<file path="config.mk">
export PLATFORM = asap7
export DESIGN_NAME = rc_osc_freq_meter
export DESIGN_NICKNAME = d
export VERILOG_FILES = /design/src/rtl/rc_osc_pkg.sv /design/src/rtl/rc_osc_edge_sync.sv /design/src/rtl/rc_osc_freq_meter.sv
export SDC_FILE = /design/constraint.sdc
export NUM_CORES = 1
export LEC_CHECK = 0
export BUFFER_PORTS_ARGS = -buffer_cell BUFx2_ASAP7_75t_R
export CORE_MARGIN = 1
export CORE_UTILIZATION = 40
export CORNER = WC
export DETAILED_ROUTE_END_ITERATION = 8
export SLEW_MARGIN = 10
export SYNTH_ARGS = -nofsm -noshare
export SYNTH_HDL_FRONTEND = slang
export SYNTH_HIERARCHICAL = 1
export SYNTH_MINIMUM_KEEP_SIZE = 0
export SYNTH_SLANG_ARGS = --single-unit
</file>
<file path="constraint.sdc">
# times in ps, capacitances in fF
create_clock -name clk -period 690 [get_ports clk]
set_clock_uncertainty 5 [all_clocks]
set_input_delay 34.5 -clock clk [delete_from_list [all_inputs] [get_ports clk]]
set_output_delay 34.5 -clock clk [all_outputs]
set_load 2 [all_outputs]
</file>
<file path="src/rtl/rc_osc_pkg.sv">
// Shared types and defaults for the RC oscillator frequency meter.
package rc_osc_pkg;

    typedef enum logic [1:0] {
        IDLE,
        SETTLE,
        MEASURE,
        DONE
    } state_t;

    localparam int DEF_SYNC_STAGES = 2;
    localparam int DEF_CNT_W       = 16;
    // clk cycles per osc period at 50 MHz clk / 500 kHz osc
    localparam int NOM_RATIO       = 100;

endpackage

</file>
<file path="src/rtl/rc_osc_edge_sync.sv">
// Synchronizer for the asynchronous oscillator output plus a
// one-cycle rising-edge pulse.
module rc_osc_edge_sync
    import rc_osc_pkg::*;
#(
    parameter int SYNC_STAGES = DEF_SYNC_STAGES
) (
    input  logic clk,
    input  logic rst,
    input  logic i_async,
    output logic o_rise
);

    logic [SYNC_STAGES-1:0] r_sync;
    logic                   r_prev;

    always_ff @(posedge clk) begin
        if (rst) begin
            r_sync <= '0;
            r_prev <= 1'b0;
        end else begin
            r_sync <= {r_sync[SYNC_STAGES-2:0], i_async};
            r_prev <= r_sync[SYNC_STAGES-1];
        end
    end

    assign o_rise = r_sync[SYNC_STAGES-1] & ~r_prev;

endmodule

</file>
<file path="src/rtl/rc_osc_freq_meter.sv">
// Measures clk cycles across N RC-oscillator periods and flags the
// result against a lo/hi window, with settle and no-edge watchdog.
module rc_osc_freq_meter
    import rc_osc_pkg::*;
#(
    parameter int SYNC_STAGES  = DEF_SYNC_STAGES,
    parameter int CNT_W        = DEF_CNT_W,
    parameter int SETTLE_EDGES = 4,
    parameter int TMO_W        = 12
) (
    input  logic             clk,
    input  logic             rst,
    input  logic             start,
    input  logic             abort,
    input  logic [7:0]       n_periods,
    input  logic [CNT_W-1:0] lo_thresh,
    input  logic [CNT_W-1:0] hi_thresh,
    input  logic             osc_in,
    output logic             osc_ena,
    output logic             busy,
    output logic             meas_valid,
    input  logic             meas_ack,
    output logic [CNT_W-1:0] meas_count,
    output logic             too_fast,
    output logic             too_slow,
    output logic             timeout
);

    localparam int SW = $clog2(SETTLE_EDGES + 1);
    localparam logic [CNT_W-1:0] CNT_MAX = {CNT_W{1'b1}};
    localparam logic [SW-1:0]    SET_LAST = SW'(SETTLE_EDGES - 1);

    state_t             r_state;
    logic [7:0]         r_n;
    logic [7:0]         r_per;
    logic [CNT_W-1:0]   r_lo;
    logic [CNT_W-1:0]   r_hi;
    logic [CNT_W-1:0]   r_cyc;
    logic [SW-1:0]      r_settle;
    logic [TMO_W-1:0]   r_wdog;

    logic               w_rise;
    logic [CNT_W-1:0]   w_cyc_inc;
    logic [7:0]         w_per_inc;
    logic               w_wdog_max;

    rc_osc_edge_sync #(
        .SYNC_STAGES(SYNC_STAGES)
    ) u_sync (
        .clk     (clk),
        .rst     (rst),
        .i_async (osc_in),
        .o_rise  (w_rise)
    );

    assign w_cyc_inc  = (r_cyc == CNT_MAX) ? r_cyc : r_cyc + 1'b1;
    assign w_per_inc  = r_per + 8'd1;
    assign w_wdog_max = &r_wdog;
    assign busy       = (r_state != IDLE);

    always_ff @(posedge clk) begin
        if (rst) begin
            r_state    <= IDLE;
            r_n        <= '0;
            r_per      <= '0;
            r_lo       <= '0;
            r_hi       <= '0;
            r_cyc      <= '0;
            r_settle   <= '0;
            r_wdog     <= '0;
            osc_ena    <= 1'b0;
            meas_valid <= 1'b0;
            meas_count <= '0;
            too_fast   <= 1'b0;
            too_slow   <= 1'b0;
            timeout    <= 1'b0;
        end else begin
            unique case (r_state)
                IDLE: begin
                    if (start) begin
                        r_n      <= (n_periods == 8'd0) ? 8'd1 : n_periods;
                        r_lo     <= lo_thresh;
                        r_hi     <= hi_thresh;
                        r_cyc    <= '0;
                        r_per    <= '0;
                        r_settle <= '0;
                        r_wdog   <= '0;
                        osc_ena  <= 1'b1;
                        r_state  <= SETTLE;
                    end
                end
                SETTLE: begin
                    if (abort) begin
                        osc_ena <= 1'b0;
                        r_state <= IDLE;
                    end else if (w_rise) begin
                        r_wdog   <= '0;
                        r_settle <= r_settle + 1'b1;
                        if (r_settle == SET_LAST) begin
                            r_cyc   <= '0;
                            r_per   <= '0;
                            r_state <= MEASURE;
                        end
                    end else if (w_wdog_max) begin
                        meas_count <= r_cyc;
                        timeout    <= 1'b1;
                        too_slow   <= 1'b1;
                        too_fast   <= 1'b0;
                        meas_valid <= 1'b1;
                        osc_ena    <= 1'b0;
                        r_state    <= DONE;
                    end else begin
                        r_wdog <= r_wdog + 1'b1;
                    end
                end
                MEASURE: begin
                    if (abort) begin
                        osc_ena <= 1'b0;
                        r_state <= IDLE;
                    end else begin
                        r_cyc <= w_cyc_inc;
                        if (w_rise) begin
                            r_wdog <= '0;
                            r_per  <= w_per_inc;
                            // final edge: the count includes this cycle
                            if (w_per_inc == r_n) begin
                                meas_count <= w_cyc_inc;
                                too_fast   <= (w_cyc_inc < r_lo);
                                too_slow   <= (w_cyc_inc > r_hi);
                                timeout    <= 1'b0;
                                meas_valid <= 1'b1;
                                osc_ena    <= 1'b0;
                                r_state    <= DONE;
                            end
                        end else if (w_wdog_max) begin
                            meas_count <= r_cyc;
                            timeout    <= 1'b1;
                            too_slow   <= 1'b1;
                            too_fast   <= 1'b0;
                            meas_valid <= 1'b1;
                            osc_ena    <= 1'b0;
                            r_state    <= DONE;
                        end else begin
                            r_wdog <= r_wdog + 1'b1;
                        end
                    end
                end
                DONE: begin
                    if (abort || meas_ack) begin
                        meas_valid <= 1'b0;
                        timeout    <= 1'b0;
                        too_fast   <= 1'b0;
                        too_slow   <= 1'b0;
                        osc_ena    <= 1'b0;
                        r_state    <= IDLE;
                    end
                end
                default: r_state <= IDLE;
            endcase
        end
    end

endmodule
</file>
==> run_results.csv, run 1 <==
group,metric,value,unit
pwr,netSwitchingPower,80.2,uW
pwr,power_density,2640,nW/um^2
setup_path,crit_chain,"OR4x1 > OR3x1 > AND3x1 > OA211x2 > AO21x1 > NAND2x1 > AOI221x1 > BUFx2 > NAND2x1 > OA211x2",
timing,rsz0062_at_grt,"no",
timing,setup_ws,29.1,ps
setup_path,cp_slowest_stage_delay,115,ps
synthesis,synth_fp_nets,861,
synthesis,async_reset_ff_share,0,%
clocking,postCtsResizedCells,0,
floorplanning,die_h,17.7,um
grt,track_usage,8.31,%
final_layout,num-nets-final,943,
synthesis,ys_seq_area_share,31.1,%
placed_design,port-buffer-count,67,
hold_path,holdPathStages,3,
pwr,switching_share,28.0,%
grt,gr-total-overflow,0,
pwr,power_leakage,1.40,uW
clocking,clk_latency,101,ps
job,cap_violations,0,
outcome,status,"complete, no violations",
timing,hold_slack,5.16,ps
setup_path,arrival,733,ps
clocking,cts_root_buf,"BUFx4",
floorplanning,fp.dieW,17.7,um
route,antenna_left,0,
route,finalWirelength,2190,um
final_layout,utilization,44.9,%
setup_path,crit_start,"r_per[0]",
grt,grt_max_degree,63,
pwr,clock_power_share,24.8,%
synthesis,yosysWarningCount,33,
floorplanning,io_pins,68,
timing,worstMarginPinSlew,216,ps
hold_path,min_from,"hi_thresh[14]",
grt,grt_pass1_vias,6535,
placed_design,place_congestion,0.608,
clocking,cts_hold_buf,62,
clocking,clockBufferDepth,2,
synthesis,ys_types,37,
timing,slew_viol_final,0,
setup_path,crit_type,"register to register",
timing,hold_viol_final,0,
timing,min_period_over_period,95.8,%
synthesis,syn-cell-area,98.6,sq um
floorplanning,die_area,313,sq um
synthesis,synthCells,815,
route,drc,0,
final_layout,area_delta_synth_final,9.91,%
route,drtIter0Drc,177,
route,drt_pass1_iterations,6,
setup_path,required,762,ps
route,wire_per_inst,2.16,um
timing,finalSetupViolCount,0,
setup_path,cp-end-kind,"register",
setup_path,reg2reg_to,"meas_count[9]",
pwr,comb_power_share,21.0,%
final_layout,drive_above_1_share,43.3,%
clocking,clock_sinks,105,
placed_design,dp_worst_setup_slack,42.1,ps
setup_path,cp_max_fo,17,
grt,grt_pass1_wl,3380,um
clocking,cts_made_buffers,9,
hold_path,worstHoldEndpoint,"r_hi[14]",
timing,max_clock_freq,1510,MHz
pwr,vdd_drop_max,811,uV
route,viasPerCell,7.31,
floorplanning,start_util,40.9,%
setup_path,start_kind,"register",
timing,fin_crit,661,ps
pwr,seqPwrFrac,54.1,%
route,vias,7408,
setup_path,reg2reg_slack,29,ps
synthesis,ys.flop_type,"DFFHQNx1",
setup_path,slowest_stage,"DFFHQNx1",
clocking,cts_setup_buffers,0,
synthesis,ys_ff_latch,105,
pwr,intPower,204,uW
setup_path,r2r_cells,10,
synthesis,syn_avg_cell_area,0.121,sq um
clocking,htree_levels,3,
clocking,clkTransAtPathRegs,46,ps
timing,slew_headroom,32.5,%
final_layout,n_antenna_cell,0,
setup_path,r2r_start,"r_per[0]",
clocking,cts_tree,"done",
floorplanning,rows,57,
placed_design,dp_hpwl,1580,um
floorplanning,fp.coreArea,241,sq um
timing,setup_tns,0,ps
hold_path,min-delay-path-class,"input port to register",
synth_stat cells, types with 3 or more instances:
| cell type | n | area share (%) |
|---|---|---|
| AO32x1 | 6 | 0.71 |
| AND4x1 | 9 | 0.93 |
| AO21x1 | 48 | 4.3 |
| OA31x2 | 3 | 0.67 |
| OR5x1 | 3 | 0.36 |
| DFFHQNx1 | 105 | 31 |
| AND3x1 | 30 | 2.7 |
| NOR3x1 | 3 | 0.49 |
| NAND2x1 | 60 | 5.3 |
| NOR2x1 | 50 | 4.4 |
| OA21x2 | 46 | 4.8 |
| AND2x2 | 28 | 2.5 |
| OA211x2 | 60 | 7.1 |
| AO221x1 | 11 | 1.6 |
| INVx1 | 64 | 2.8 |
| XNOR2x2 | 20 | 3.3 |
| AOI22x1 | 4 | 0.59 |
| MAJx2 | 13 | 1.7 |
| BUFx2 | 98 | 7.2 |
| OAI21x1 | 12 | 1.4 |
| AND5x1 | 3 | 0.36 |
| AOI21x1 | 23 | 2.7 |
| OR3x1 | 47 | 4.2 |
| OR2x2 | 16 | 1.4 |
| BUFx3 | 4 | 0.36 |
| OR4x1 | 16 | 1.7 |
| XOR2x2 | 9 | 1.5 |
| NAND3x1 | 3 | 0.49 |
| AOI211x1 | 9 | 1.6 |
cells by family (layout without fill, tap and decap cells):
| group | after synthesis | after routing | synth area share [%] |
|---|---|---|---|
| flops | 105 | 105 | 31.1 |
| compound gates | 229 | 229 | 26.6 |
| simple gates | 270 | 270 | 25.1 |
| fa+ha+maj | 13 | 13 | 1.73 |
| xor+xnor | 29 | 29 | 4.72 |
| buf+inv | 169 | 253 | 10.8 |
cell type report:
class,instances,area (sq um)
fill,1254,133
multi-input combinational,541,57.3
sequential,105,30.6
timing repair buffer,175,12.9
tap,114,3.32
inverter,65,2.87
clock buffer,10,1.12
clock inverter,3,0.219
worst max-delay path by stage:
stage,to,depth (start not counted)
2_1_floorplan,meas_count[8],11
3_3_place_gp,too_slow,9
3_5_place_dp,too_slow,9
4_1_cts,meas_count[9],10
5_1_grt,meas_count[5],10
6_report,meas_count[9],10
power by group through the flow:
| stage | Sequential [uW] | Combinational, uW | Clock (uW) |
|---|---|---|---|
| floorplan | 160 | 51.5 | 0 |
| global placement | 161 | 54.6 | 0 |
| detailed placement | 161 | 54.6 | 0 |
| CTS | 155 | 59.6 | 71.9 |
| global route | 155 | 62.9 | 75.9 |
| finish | 155 | 60.1 | 71.1 |
registers in the layout, summed over array words and instances, names as in the netlist, 2 cells and up:
name,cells
r_cyc,16
meas_count,16
r_n,8
r_hi,16
r_state,2
r_lo,16
r_per,8
r_settle,3
u_sync/r_sync,2
r_wdog,12
stage by stage:
step                total power [uW]  area (sq um)  instances
finish                           286           108       1013
detailed placement               216           102        928
global placement                 216           102        928
floorplan                        211          98.6        815
CTS                              286           108       1003
global route                     294           108       1013
worst max-delay path, delay by kind of cell (launching register included):
family / cells / cell delay, ps
buffers and inverters: 1 / 80
AO/OA/AOI/OAI: 4 / 192
flip-flops: 1 / 115
AND/OR/NAND/NOR: 5 / 242
placed cells by master, fill, tap and decap left out, drive strengths merged, types with 20 or more instances in the layout:
cell / count
BUF: 185
OA21: 46
XNOR2: 20
AOI21: 23
AND3: 30
AND2: 30
AO21: 48
DFFHQN: 105
INV: 68
OA211: 60
OR3: 47
NAND2: 60
NOR2: 50
per-layer routing:
layer | global-route usage, % | routed length [um] | up-vias
M6 | 0 | 0 | 0
M7 | 0 | 0 | -
M1 | - | - | 2954
M3 | 15.9 | 1020 | 316
M2 | 21.0 | 974 | 4079
M5 | 1.87 | 54 | 0
M4 | 1.70 | 137 | 59
(Power assumes the default switching activity.)
==> inputs of run 2 (changes only) <==
==> constraint.sdc (replaced) <==
# times in ps, capacitances in fF
create_clock -name clk -period 690 [get_ports clk]
set_clock_uncertainty 5 [all_clocks]
set_input_delay 0 -clock clk [delete_from_list [all_inputs] [get_ports clk]]
set_output_delay 0 -clock clk [all_outputs]
set_load 2 [all_outputs]
==> run_results.csv, run 2 (synthesized netlist as in run 1, its figures left out) <==
group,metric,value,unit
setup_path,cp-end-kind,"register",
route,antenna_left,0,
setup_path,crit_chain,"OR4x1 > OR3x1 > AND3x1 > OA211x2 > AO21x1 > NAND2x1 > AOI221x1 > BUFx2 > NAND2x1 > OA211x2",
setup_path,start_kind,"register",
floorplanning,die_area,313,sq um
setup_path,endpoint,"meas_count[5]",
clocking,cts_root_buf,"BUFx4",
grt,gr-total-overflow,0,
timing,finalSetupViolCount,0,
clocking,clkTransAtPathRegs,48,ps
final_layout,drive_above_1_share,46.5,%
route,drtIter0Drc,201,
timing,slew_viol_final,0,
final_layout,final_common_cell,"BUFx2",
outcome,status,"complete, no violations",
timing,rsz0062_at_grt,"no",
floorplanning,rows,57,
placed_design,place_congestion,0.616,
clocking,clockBufferDepth,2,
grt,grt_max_degree,63,
setup_path,worst-path-buf-inv,1,
clocking,postCtsResizedCells,0,
timing,max_clock_freq,1520,MHz
route,routedLengthm2,985,um
final_layout,n_antenna_cell,0,
placed_design,dp_hpwl,1580,um
timing,slew_headroom,31.8,%
clocking,cts_made_buffers,9,
route,wire_per_inst,2.09,um
floorplanning,fp.coreArea,241,sq um
pwr,power_leakage,1.48,uW
setup_path,cp.depth,10,
setup_path,cp_slowest_stage_delay,114,ps
setup_path,r2r_start,"r_per[0]",
setup_path,arrival,733,ps
job,cap_violations,0,
pwr,vdd_drop_max,1020,uV
floorplanning,die_h,17.7,um
clocking,clk_latency,100,ps
timing,setup_tns,0,ps
setup_path,required,763,ps
grt,track_usage,8.60,%
grt,grt_pass1_wl,3510,um
pwr,power_density,2800,nW/um^2
setup_path,r2r_cells,10,
timing,hold_slack,5.48,ps
setup_path,crit_type,"register to register",
timing,hold_viol_final,0,
route,drt_pass1_iterations,4,
placed_design,port-buffer-count,67,
route,wl_m3,1050,um
floorplanning,start_util,40.9,%
final_layout,num-nets-final,995,
route,m4_length,140,um
grt,grt_pass1_vias,6933,
timing,min_period_over_period,95.6,%
setup_path,cp_max_fo,17,
floorplanning,io_pins,68,
final_layout,mostFrequentLayoutCells,"BUFx2, DFFHQNx1, INVx1",
setup_path,crit_start,"r_per[0]",
setup_path,reg2reg_slack,30,ps
setup_path,critPathTopFamily,"simple AND/OR/NAND/NOR gates",
route,vias,7647,
final_layout,area_delta_synth_final,14.8,%
clocking,clock_sinks,105,
route,finalWirelength,2230,um
clocking,cts_tree,"done",
route,drc,0,
clocking,cts_setup_buffers,0,
route,viasPerCell,7.17,
timing,fin_crit,660,ps
setup_path,slowest_stage,"DFFHQNx1",
timing,worstMarginPinSlew,218,ps
setup_path,reg2reg_to,"meas_count[5]",
floorplanning,fp.dieW,17.7,um
clocking,htree_levels,3,
hold_path,min-delay-path-class,"input port to register",
run 2: changes by cell type in the layout (fill, tap and decap cells not counted):
cell | previous run | this run
BUFx2 | 173 | 227
INVx3 | 3 | 0
BUFx24 | 0 | 2
BUFx4f | 0 | 2
BUFx10 | 1 | 0
BUFx6f | 1 | 0
CKINVDCx5p33 | 0 | 1
run 2: metrics by stage:
step	cells	setup slack (ps)	instance area (sq um)	power, uW	utilization [%]
global route	1067	4.37	113	325	46.9
detailed placement	928	44.3	102	216	42.2
global placement	928	48.5	102	216	42.2
floorplan	815	17.7	98.6	211	-
CTS	1067	35.6	113	318	46.9
finish	1067	30.5	113	317	46.9
run 2: layout make-up:
class / count / area, sq um
Fill cell: 1330 / 128
Inverter: 65 / 2.87
Multi-Input combinational cell: 541 / 57.3
Clock buffer: 14 / 2.10
Clock inverter: 1 / 0.321
Timing Repair Buffer: 227 / 16.6
Tap cell: 114 / 3.32
Sequential cell: 105 / 30.6
run 2: what timing repair did:
| action | in CTS | in global routing |
|---|---|---|
| endpoints found under the hold margin | 62 | 0 |
| endpoints found under the setup margin | 0 | 0 |
| hold buffers | 124 | 0 |
run 2: worst register-to-register path, delay by kind of cell (launching register included):
family | cells | stage delay, ps
buffers and inverters | 1 | 81
DFF | 1 | 114
and+or+nand+nor | 5 | 245
AOI/OAI and AO/OA | 4 | 193
run 2: where the power goes:
group | internal [uW] | switching, uW | total (uW) | leakage (uW)
Combinational | 35.2 | 29.6 | 66.0 | 1.16
Sequential | 149 | 5.98 | 155 | 0.276
Clock | 47.3 | 48.9 | 96.3 | 0.0413
Total | 231 | 84.5 | 317 | 1.48
run 2: worst min path at each step:
stage	from	endpoint	slack (ps)	cells past startpoint
finish	abort	r_per[0]	5	5
global route	abort	r_per[0]	3	5
CTS	abort	r_per[0]	4	5
detailed placement	osc_in	u_sync/r_sync[0]	29	2
global placement	osc_in	u_sync/r_sync[0]	29	2
floorplan	rst	u_sync/r_prev	-12	1
run 2: routing by layer:
metal	track usage [%]	vias up	share of wire (%)
M5	2.07	0	2.6
M3	16.7	344	47
M7	0	-	0
M1	-	3060	-
M2	21.3	4185	44
M4	1.70	58	6.3
M6	0	0	0
